[config.mk]
export PLATFORM = asap7
export DESIGN_NAME = fpa_issue_arbiter_flat
export DESIGN_NICKNAME = d
export VERILOG_FILES = /design/src/rtl/fpa_pkg.sv /design/src/rtl/fpa_issue_arbiter_if.sv /design/src/rtl/rr_arbiter.sv /design/src/rtl/fpa_issue_arbiter.sv /design/src/flat_wrapper.sv
export SDC_FILE = /design/constraint.sdc
export NUM_CORES = 1
export LEC_CHECK = 0
export BUFFER_PORTS_ARGS = -buffer_cell BUFx2_ASAP7_75t_R
export CAP_MARGIN = 30
export CORE_ASPECT_RATIO = 0.7
export CORE_MARGIN = 0.75
export CORE_UTILIZATION = 48
export CORNER = BC
export CTS_BUF_LIST = BUFx8_ASAP7_75t_R
export CTS_CLUSTER_SIZE = 40
export DETAILED_ROUTE_END_ITERATION = 10
export GPL_ROUTABILITY_DRIVEN = 0
export PLACE_DENSITY = 0.86
export SLEW_MARGIN = 20
export SYNTH_ARGS = -nofsm -noshare
export SYNTH_HDL_FRONTEND = slang
export SYNTH_SLANG_ARGS = --single-unit
[constraint.sdc]
# times in ps, capacitances in fF
create_clock -name clk -period 260 [get_ports clk]
set_input_delay 26 -clock clk [delete_from_list [all_inputs] [get_ports clk]]
set_output_delay 26 -clock clk [all_outputs]
set_load 0.5 [all_outputs]
[src/rtl/fpa_pkg.sv]
// Shared definitions for the FP adder issue arbiter and its neighbours.
package fpa_pkg;

    localparam int unsigned FP_W = 32;

    // Tag id field is wide enough for up to 8 requesters.
    localparam int unsigned TAG_IDW = 3;

    localparam logic [FP_W-1:0] QNAN = 32'h7FC0_0000;
    localparam logic [FP_W-1:0] PINF = 32'h7F80_0000;

    typedef struct packed {
        logic               valid;
        logic [TAG_IDW-1:0] id;
    } tag_t;

endpackage

[src/rtl/fpa_issue_arbiter_if.sv]
// Requester-side and adder-side signals of the shared adder arbiter.
interface fpa_issue_arbiter_if #(
    parameter int unsigned N_REQ = 4
);
    import fpa_pkg::*;

    logic [N_REQ-1:0]      req_valid;
    logic [FP_W*N_REQ-1:0] req_a;
    logic [FP_W*N_REQ-1:0] req_b;
    logic [N_REQ-1:0]      req_ready;
    logic [FP_W-1:0]       fpa_a;
    logic [FP_W-1:0]       fpa_b;
    logic [FP_W-1:0]       fpa_c;
    logic [N_REQ-1:0]      resp_valid;
    logic [FP_W-1:0]       resp_data;
    logic                  busy;

    // Requesters plus the adder: drive requests and the adder result.
    modport master (
        output req_valid, req_a, req_b, fpa_c,
        input  req_ready, fpa_a, fpa_b, resp_valid, resp_data, busy
    );

    // The arbiter itself.
    modport slave (
        input  req_valid, req_a, req_b, fpa_c,
        output req_ready, fpa_a, fpa_b, resp_valid, resp_data, busy
    );

endinterface

[src/rtl/rr_arbiter.sv]
// Round-robin arbiter: grants the first request at or after the pointer,
// and moves the pointer past the winner when the grant is taken.
module rr_arbiter #(
    parameter int unsigned N   = 4,
    parameter int unsigned IDW = $clog2(N)
) (
    input  logic           clk,
    input  logic           rst,
    input  logic [N-1:0]   req,
    input  logic           advance,
    output logic [N-1:0]   gnt,
    output logic [IDW-1:0] gnt_id,
    output logic           gnt_any
);

    logic [IDW-1:0] ptr_q;
    logic [IDW-1:0] ptr_d;
    logic [IDW-1:0] idx;

    // Scan from the pointer, wrapping, and stop at the first request.
    always_comb begin
        gnt     = '0;
        gnt_id  = '0;
        gnt_any = 1'b0;
        idx     = '0;
        for (int unsigned k = 0; k < N; k++) begin
            idx = IDW'((32'(ptr_q) + k) % N);
            if (!gnt_any && req[idx]) begin
                gnt_any  = 1'b1;
                gnt[idx] = 1'b1;
                gnt_id   = idx;
            end
        end
    end

    // Next pointer: one past the winner, modulo N; hold when nothing is granted.
    always_comb begin
        ptr_d = ptr_q;
        if (advance && gnt_any) begin
            ptr_d = (gnt_id == IDW'(N - 1)) ? '0 : gnt_id + 1'b1;
        end
    end

    // Pointer register.
    always_ff @(posedge clk) begin
        if (rst) begin
            ptr_q <= '0;
        end else begin
            ptr_q <= ptr_d;
        end
    end

endmodule

[src/rtl/fpa_issue_arbiter.sv]
// Shares one fixed-latency pipelined FP adder among N_REQ requesters.
// Each issued op carries a requester tag down a delay line matched to the
// adder, so the result can be routed back to its owner without stalling.
module fpa_issue_arbiter
    import fpa_pkg::*;
#(
    parameter int unsigned N_REQ   = 4,
    parameter int unsigned LAT     = 6,
    parameter int unsigned MAX_OUT = 2,
    parameter int unsigned IDW     = $clog2(N_REQ)
) (
    input  logic                clk,
    input  logic                rst,
    fpa_issue_arbiter_if.slave  bus
);

    localparam int unsigned CW = $clog2(MAX_OUT + 1);

    logic [N_REQ-1:0] eligible;
    logic [N_REQ-1:0] gnt;
    logic [IDW-1:0]   gnt_id;
    logic             gnt_any;
    logic             issue;
    logic [FP_W-1:0]  sel_a;
    logic [FP_W-1:0]  sel_b;
    logic [FP_W-1:0]  fpa_a_q;
    logic [FP_W-1:0]  fpa_b_q;
    tag_t             tag_q [LAT];
    tag_t             tag_exit;
    logic [N_REQ-1:0] retire;
    logic [CW-1:0]    out_cnt_q [N_REQ];
    logic [CW-1:0]    out_cnt_d [N_REQ];
    logic [N_REQ-1:0] resp_valid_q;
    logic [FP_W-1:0]  resp_data_q;
    logic             busy_c;

    // A requester competes only while it has a pending op and a free credit.
    always_comb begin
        eligible = '0;
        for (int unsigned i = 0; i < N_REQ; i++) begin
            eligible[i] = bus.req_valid[i] && (out_cnt_q[i] < CW'(MAX_OUT));
        end
    end

    rr_arbiter #(
        .N   (N_REQ),
        .IDW (IDW)
    ) u_rr (
        .clk     (clk),
        .rst     (rst),
        .req     (eligible),
        .advance (issue),
        .gnt     (gnt),
        .gnt_id  (gnt_id),
        .gnt_any (gnt_any)
    );

    assign issue = gnt_any && !rst;

    // One-hot operand mux for the winner.
    always_comb begin
        sel_a = '0;
        sel_b = '0;
        for (int unsigned i = 0; i < N_REQ; i++) begin
            if (gnt[i]) begin
                sel_a = bus.req_a[i*FP_W +: FP_W];
                sel_b = bus.req_b[i*FP_W +: FP_W];
            end
        end
    end

    // Operand registers feeding the adder; they hold when nothing issues.
    always_ff @(posedge clk) begin
        if (rst) begin
            fpa_a_q <= '0;
            fpa_b_q <= '0;
        end else if (issue) begin
            fpa_a_q <= sel_a;
            fpa_b_q <= sel_b;
        end
    end

    // Tag delay line: stage0 plus LAT-1 stages, exiting alongside fpa_c.
    always_ff @(posedge clk) begin
        if (rst) begin
            for (int unsigned j = 0; j < LAT; j++) begin
                tag_q[j] <= '0;
            end
        end else begin
            tag_q[0].valid <= issue;
            tag_q[0].id    <= issue ? TAG_IDW'(gnt_id) : '0;
            for (int unsigned j = 1; j < LAT; j++) begin
                tag_q[j] <= tag_q[j-1];
            end
        end
    end

    assign tag_exit = tag_q[LAT-1];

    // Retire decode and credit next-state; a grant and a retire cancel out.
    always_comb begin
        retire = '0;
        for (int unsigned i = 0; i < N_REQ; i++) begin
            retire[i]    = tag_exit.valid && (tag_exit.id == TAG_IDW'(i));
            out_cnt_d[i] = out_cnt_q[i];
            if (issue && gnt[i] && !retire[i]) begin
                out_cnt_d[i] = out_cnt_q[i] + CW'(1);
            end else if (retire[i] && !(issue && gnt[i])) begin
                out_cnt_d[i] = out_cnt_q[i] - CW'(1);
            end
        end
    end

    // Credit counters.
    always_ff @(posedge clk) begin
        if (rst) begin
            for (int unsigned i = 0; i < N_REQ; i++) begin
                out_cnt_q[i] <= '0;
            end
        end else begin
            for (int unsigned i = 0; i < N_REQ; i++) begin
                out_cnt_q[i] <= out_cnt_d[i];
            end
        end
    end

    // Registered response: route the emerging adder result to the tag owner.
    always_ff @(posedge clk) begin
        if (rst) begin
            resp_valid_q <= '0;
            resp_data_q  <= '0;
        end else begin
            resp_valid_q <= retire;
            if (tag_exit.valid) begin
                resp_data_q <= bus.fpa_c;
            end
        end
    end

    // Credit sanity: no retire without an outstanding op, never above MAX_OUT.
    always_ff @(posedge clk) begin
        if (!rst) begin
            for (int unsigned i = 0; i < N_REQ; i++) begin
                assert (!(retire[i] && (out_cnt_q[i] == '0)));
                assert (out_cnt_q[i] <= CW'(MAX_OUT));
            end
        end
    end

    // Busy while any credit is held or any valid tag is in the line.
    always_comb begin
        busy_c = 1'b0;
        for (int unsigned j = 0; j < LAT; j++) begin
            busy_c = busy_c | tag_q[j].valid;
        end
        for (int unsigned i = 0; i < N_REQ; i++) begin
            busy_c = busy_c | (out_cnt_q[i] != '0);
        end
    end

    assign bus.req_ready  = rst ? '0 : gnt;
    assign bus.fpa_a      = fpa_a_q;
    assign bus.fpa_b      = fpa_b_q;
    assign bus.resp_valid = resp_valid_q;
    assign bus.resp_data  = resp_data_q;
    assign bus.busy       = busy_c;

endmodule
[src/flat_wrapper.sv]
// flat-port wrapper written by rule: the top's interface ports become plain ports
module fpa_issue_arbiter_flat import fpa_pkg::*;
#(
    parameter int unsigned N_REQ   = 4,
    parameter int unsigned LAT     = 6,
    parameter int unsigned MAX_OUT = 2,
    parameter int unsigned IDW     = $clog2(N_REQ)
)
  (clk, rst, bus_req_valid, bus_req_a, bus_req_b, bus_fpa_c, bus_req_ready, bus_fpa_a, bus_fpa_b, bus_resp_valid, bus_resp_data, bus_busy);
  fpa_issue_arbiter_if #(.N_REQ(N_REQ)) bus_i ();
  input  logic clk;
  input  logic rst;
  input wire logic [$bits(bus_i.req_valid)-1:0] bus_req_valid;
  input wire logic [$bits(bus_i.req_a)-1:0] bus_req_a;
  input wire logic [$bits(bus_i.req_b)-1:0] bus_req_b;
  input wire logic [$bits(bus_i.fpa_c)-1:0] bus_fpa_c;
  output wire logic [$bits(bus_i.req_ready)-1:0] bus_req_ready;
  output wire logic [$bits(bus_i.fpa_a)-1:0] bus_fpa_a;
  output wire logic [$bits(bus_i.fpa_b)-1:0] bus_fpa_b;
  output wire logic [$bits(bus_i.resp_valid)-1:0] bus_resp_valid;
  output wire logic [$bits(bus_i.resp_data)-1:0] bus_resp_data;
  output wire logic [$bits(bus_i.busy)-1:0] bus_busy;
  assign bus_i.req_valid = bus_req_valid;
  assign bus_i.req_a = bus_req_a;
  assign bus_i.req_b = bus_req_b;
  assign bus_i.fpa_c = bus_fpa_c;
  assign bus_req_ready = bus_i.req_ready;
  assign bus_fpa_a = bus_i.fpa_a;
  assign bus_fpa_b = bus_i.fpa_b;
  assign bus_resp_valid = bus_i.resp_valid;
  assign bus_resp_data = bus_i.resp_data;
  assign bus_busy = bus_i.busy;
  fpa_issue_arbiter #(.N_REQ(N_REQ), .LAT(LAT), .MAX_OUT(MAX_OUT), .IDW(IDW)) u_core (.clk(clk), .rst(rst), .bus(bus_i));
endmodule
==> out/summary.txt, run 1 <==
outcome - finished clean
Worst-Skew Late Latency - 48 ps
slowest stage delay, CP - 51 ps
minimum clock period - 251 ps
Worst Skew - 2.99 ps
Slew @ Worst Pin - 97.9 ps
share of the yosys chip area belonging to registers - 38.6%
Die H - 13.4 um
nets - 1407
Max-Cap Viols - 0
drt first pass iters - 4
Initial Utilization - 49.2%
RSZ-0062 raised after global routing - false
# rows - 43
cell family with most CP delay - flip-flops
Root Driver - BUFx8
Seq cells post-synth - 128
vias per std cell - 7.39
H-tree depth - 4
library cells used by synthesis - 36
Num CTS Buffers - 17
GRT overflow - 0
Final setup viols - 0
drt drc - 0
pin count of the biggest net entering global routing - 54
Reg clk slew, reported paths - 13 ps
DR iter-0 viols - 286
Post-Syn Area per Cell - 0.131 um^2
CP bufs+invs - 2
leak pwr - 80.5 nW
core box area - 196 um^2
Mapped Cells - 736
IO Count - 399
critical path's most frequent cell - AND2x4
Ant. Diodes - 0
max-slew violation count - 0
Setup Crit Path Kind - register to output pin
synth warn - 2
Place WS - 21.0 ps
routed vias - 8951
synthesized cell area - 96.6 um^2
crit end category - output pin
crit-path cells - AND2x4, OA211x2, AO21x2, BUFx12f, AND2x4, BUFx2
vias in the first global route - 8367
Setup crit start kind - register
share of layout cells above drive strength 1 - 55.1%
PwrDens - 20900 mW/mm^2
total wire length - 2.77 mm
hold slack - 3.73 ps
Max rail drop VDD - 0.00778 V
CTS Hold Buffers Added - 0
Worst path depth - 6
Final Hold Fails - 0
Hold Path Cell Cnt - 3
first-pass GRT wire length - 4.17 mm
Final Total Pwr - 2.73 mW
Max Clock Freq - 3980 MHz
Tcrit/Tclk final - 96.7%
die area - 247 um^2
Min-Delay Path Class - input pin to register
final HPWL from detailed placement - 2.09 mm
Bufs on Longest Clock Path - 2
GRT Util Overall - 13.3%
slowest CP cell - DFFHQNx2
Num Clock Sinks - 128
FF-to-FF path depth - 7
final critical-path setup slack - 8.53 ps
CTS tree - done
Die Width - 18.5 um
Critical Path Fanout Max - 31
detailed-route wire length per cell - 2.28 um
PortBufs - 398
Mapped Nets - 1030
Worst slew margin - 69.4%
Crit path required time - 234 ps
area grow syn2layout - 35.1%
Arrival @ worst endpoint - 225 ps
setup TNS - 0 ps
antenna viol nets, final - 0
==> sequential cells by signal, indices dropped and copies added, names as in the netlist <==
| signal | flops |
|---|---|
| u_core.bus.fpa_a | 32 |
| u_core.bus.resp_valid | 4 |
| u_core.out_cnt_q | 8 |
| u_core.bus.fpa_b | 32 |
| u_core.bus.resp_data | 32 |
| u_core.tag_q | 18 |
| u_core.u_rr.ptr_q | 2 |
==> cells in the final DEF, fill, tap and decap left out, types with 3 or more instances in the layout <==
master	count
AND2x2	10
AND2x4	5
AND3x1	14
AND3x2	19
AO21x1	7
AO221x1	91
AO22x1	38
AOI21x1	4
BUFx2	398
BUFx3	18
BUFx6f	7
BUFx8	17
DFFHQNx1	122
DFFHQNx2	6
INVx1	114
INVx3	4
INVx5	3
INVx6	3
NAND2x1	75
NOR2x1	22
OA211x2	73
OA21x2	5
OR2x2	33
OR3x1	7
XNOR2x1	4
XNOR2x2	4
==> worst register-to-register path: stages (launching register included) <==
cell and delay, ps:
DFFHQNx2 53, AND3x1 22, INVx1 9, AO33x2 35, BUFx12f 19, AO221x1 59, AO221x1 22, AND3x1 12
==> routing by layer <==
layer	routed length, um	vias up	global-route usage, %
M3	1140	933	23.1
M6	0	0	0
M7	0	-	0
M1	-	3371	-
M2	939	4394	29.6
M5	208	0	6.05
M4	484	253	7.06
==> cell usage after synthesis (all sizes together) <==
| cell type | count | share of area, % |
|---|---|---|
| DFFHQN | 128 | 39 |
| INV | 114 | 5.2 |
| AO221 | 91 | 14 |
| NAND2 | 76 | 6.9 |
| OA211 | 73 | 8.8 |
| BUF | 67 | 6.0 |
| AO22 | 38 | 5.2 |
| AND3 | 34 | 3.4 |
| OR2 | 33 | 3.0 |
| NOR2 | 22 | 2.0 |
| AND2 | 15 | 1.5 |
| AO21 | 8 | 0.74 |
| XNOR2 | 8 | 1.4 |
| OR3 | 7 | 0.63 |
| OA21 | 5 | 0.53 |
| AOI21 | 4 | 0.48 |
| AND4 | 2 | 0.21 |
| AO32 | 2 | 0.26 |
| AND5 | 1 | 0.12 |
| AO33 | 1 | 0.15 |
| AOI211 | 1 | 0.18 |
| AOI22 | 1 | 0.15 |
| NAND3 | 1 | 0.17 |
| OA222 | 1 | 0.18 |
| OA22 | 1 | 0.15 |
| OA31 | 1 | 0.23 |
| OAI21 | 1 | 0.12 |
==> cell type report <==
class                   instances  area [um^2]
clock buffers                  17         2.97
inverters                     114         5.00
repair buffers                425         32.1
clock inverters                15         1.78
fillers                      1033         65.7
well taps                      86         2.51
flip-flops and latches        128         37.4
multi-input cells             427         48.8
==> kinds of logic (layout without fill, tap and decap cells) <==
| logic type | Yosys count | after routing | share of synthesized area [%] |
|---|---|---|---|
| compound gates | 228 | 228 | 30.9 |
| simple gates | 191 | 191 | 18.0 |
| buf+inv | 181 | 571 | 11.2 |
| flops | 128 | 128 | 38.6 |
| xor+xnor | 8 | 8 | 1.39 |
==> report_power, final <==
group | total [mW] | internal, mW | switching, mW
clock network | 0.673 | 0.333 | 0.340
logic | 1.01 | 0.580 | 0.434
registers | 1.04 | 0.948 | 0.0961
total | 2.73 | 1.86 | 0.870
==> timing repair <==
action / in CTS / in global routing
setup buffers: 6 / 2
resized for setup: 9 / 5
pin swaps: 1 / 1
hold endpoints to repair: 0 / 0
endpoints found under the setup margin: 3 / 3
==> path summary, 6_finish.rpt <==
check	from	endpoint	slack, ps
worst max-delay path	u_core.out_cnt_q[2][1]	bus_req_ready[2]	9
worst min-delay path	bus_req_a[7]	u_core.bus.fpa_a[7]	4
worst max register to register	u_core.out_cnt_q[0][1]	u_core.bus.fpa_a[22]	24
worst min register to register	u_core.tag_q[0][4]	u_core.tag_q[0][8]	31
==> through the flow <==
| step | instance area, um^2 | std cells | utilization [%] |
|---|---|---|---|
| global route | 131 | 1212 | 66.5 |
| CTS | 130 | 1210 | 66.4 |
| floorplan | 96.6 | 736 | - |
| finish | 131 | 1212 | 66.5 |
| detailed placement | 125 | 1172 | 63.5 |
| global placement | 125 | 1172 | 63.5 |
(Power assumes the default switching activity.)
==> run 2, diff against run 1 <==
CORE_UTILIZATION = 45   (was 48)
PLACE_DENSITY = 0.82   (was 0.86)
==> out/summary.txt, run 2 (synthesis results as in run 1) <==
Final Non-Filler Cells - 1225 (was 1212)
max-slew violation count - 0 (unchanged)
Reg clk slew, reported paths - 13 ps (about the same)
Arrival @ worst endpoint - 229 ps (was 225 ps)
vias per std cell - 7.32 (was 7.39)
routed wl M4 - 528 um (was 484 um)
H-tree depth - 4 (unchanged)
routed vias - 8967 (was 8951)
drt first pass iters - 5 (was 4)
Final Hold Fails - 0 (unchanged)
Bufs on Longest Clock Path - 2 (unchanged)
Min-Delay Path Class - input pin to register (unchanged)
Initial Utilization - 45.5% (was 49.2%)
Tcrit/Tclk final - 98.3% (was 96.7%)
FF-to-FF path depth - 8 (was 7)
Ant. Diodes - 0 (unchanged)
Slew @ Worst Pin - 100 ps (was 97.9 ps)
reg2reg end - u_core.bus.fpa_b[26] (was u_core.bus.fpa_a[22])
minimum clock period - 255 ps (was 251 ps)
first-pass GRT wire length - 4.23 mm (was 4.17 mm)
reg-to-reg startpoint - u_core.out_cnt_q[1][1] (was u_core.out_cnt_q[0][1])
Max rail drop VDD - 0.00590 V (was 0.00778 V)
Final setup viols - 0 (unchanged)
total wire length - 2.83 mm (was 2.77 mm)
setup slack, reg-to-reg - 27 ps (was 24 ps)
detailed-route wire length per cell - 2.31 um (was 2.28 um)
PortBufs - 398 (unchanged)
Max Clock Freq - 3910 MHz (was 3980 MHz)
PwrDens - 21100 mW/mm^2 (was 20900 mW/mm^2)
vias in the first global route - 8239 (was 8367)
hold slack - 1.79 ps (was 3.73 ps)
final critical-path setup slack - 4.55 ps (was 8.53 ps)
IO Count - 399 (unchanged)
Worst slew margin - 68.7% (was 69.4%)
Setup crit start kind - register (unchanged)
Place WS - 24.6 ps (was 21.0 ps)
Final Util - 61.9% (was 66.5%)
Root Driver - BUFx8 (unchanged)
Min-Delay Endpoint - u_core.bus.fpa_a[21] (was u_core.bus.fpa_a[7])
drt drc - 0 (unchanged)
outcome - finished clean (unchanged)
wl on M2 - 979 um (was 939 um)
leak pwr - 81.1 nW (was 80.5 nW)
post-placement cell area - 125 um^2 (about the same)
DR iter-0 viols - 379 (was 286)
GRT overflow - 0 (unchanged)
post-route cell area - 131 um^2 (about the same)
Final Total Pwr - 2.77 mW (was 2.73 mW)
crit end category - output pin (unchanged)
commonest cells after routing, fill and taps aside - BUFx2, DFFHQNx1, INVx1, AO221x1, NAND2x1 (unchanged)
Worst Skew - 4.04 ps (was 2.99 ps)
final HPWL from detailed placement - 2.14 mm (was 2.09 mm)
Critical Path Fanout Max - 36 (was 31)
commonest non-fill, non-tap cell in the layout - BUFx2 (unchanged)
Worst-Skew Late Latency - 49 ps (was 48 ps)
setup TNS - 0 ps (unchanged)
Num Clock Sinks - 128 (unchanged)
CTS tree - done (unchanged)
Crit path required time - 234 ps (about the same)
Die Width - 19.0 um (was 18.5 um)
share of layout cells above drive strength 1 - 55.4% (was 55.1%)
M3 WL - 1.14 mm (unchanged)
die area - 262 um^2 (was 247 um^2)
pin count of the biggest net entering global routing - 67 (was 54)
antenna viol nets, final - 0 (unchanged)
Setup Crit Path Kind - register to output pin (unchanged)
nets - 1416 (was 1407)
placed cell count - 1179 (was 1172)
Max-Cap Viols - 0 (unchanged)
GRT Util Overall - 12.6% (was 13.3%)
Die H - 13.8 um (was 13.4 um)
hold_sp - bus_req_a[21] (was bus_req_a[7])
core box area - 213 um^2 (was 196 um^2)
Hold Path Cell Cnt - 3 (unchanged)
Num CTS Buffers - 17 (unchanged)
# rows - 45 (was 43)
area grow syn2layout - 36.1% (was 35.1%)
-- run 2: changes by cell type in the layout (fill, tap and decap cells not counted), sizes merged --
cell and change:
INV -1, BUF +10
-- run 2: how the worst max path moves through the flow --
stage	start	to	slack (ps)	cells past startpoint
after floorplan	u_core.out_cnt_q[3][1]	u_core.out_cnt_q[3][0]	56	7
after global placement	u_core.out_cnt_q[2][1]	u_core.bus.fpa_b[17]	26	6
after detailed placement	u_core.out_cnt_q[2][1]	u_core.bus.fpa_b[26]	25	6
after CTS	u_core.u_rr.ptr_q[0]	bus_req_ready[3]	0.2	6
after global routing	u_core.out_cnt_q[1][1]	bus_req_ready[1]	-0.5	6
final	u_core.out_cnt_q[1][1]	bus_req_ready[1]	5	6
-- run 2: timing repair --
action / in CTS / in global routing
gates resized for setup: 7 / 2
hold buffers: 1 / 3
endpoints found under the hold margin: 1 / 3
pin swaps: 1 / 2
gates cloned: 0 / 1
setup buffers: 6 / 4
setup endpoints to repair: 4 / 3
-- run 2: layout make-up --
type	count	area, um^2
fillers	1064	81.1
multi-input cells	427	48.7
flip-flops and latches	128	37.4
repair buffers	434	32.9
inverters	114	5.00
clock buffers	18	3.15
well taps	90	2.62
clock inverters	14	1.74
-- run 2: layer usage --
layer,global-route usage (%),up-vias
M5,5.07,2
M7,0,-
M3,21.2,980
M2,28.9,4360
M4,7.68,236
M1,-,3389
M6,0,0
-- run 2: critical path, cell delays in order (launching register included) --
cell	delay [ps]
DFFHQNx2	53
AND2x4	21
AND2x2	13
AO32x2	27
BUFx4f	27
AND2x2	23
BUFx2	13
-- run 2: power by group --
| part | leakage [nW] | switching, mW | internal, mW |
|---|---|---|---|
| Clock | 3.76 | 0.348 | 0.349 |
| Sequential | 20.9 | 0.0998 | 0.947 |
| Combinational | 56.4 | 0.436 | 0.592 |
| Total | 81.1 | 0.884 | 1.89 |
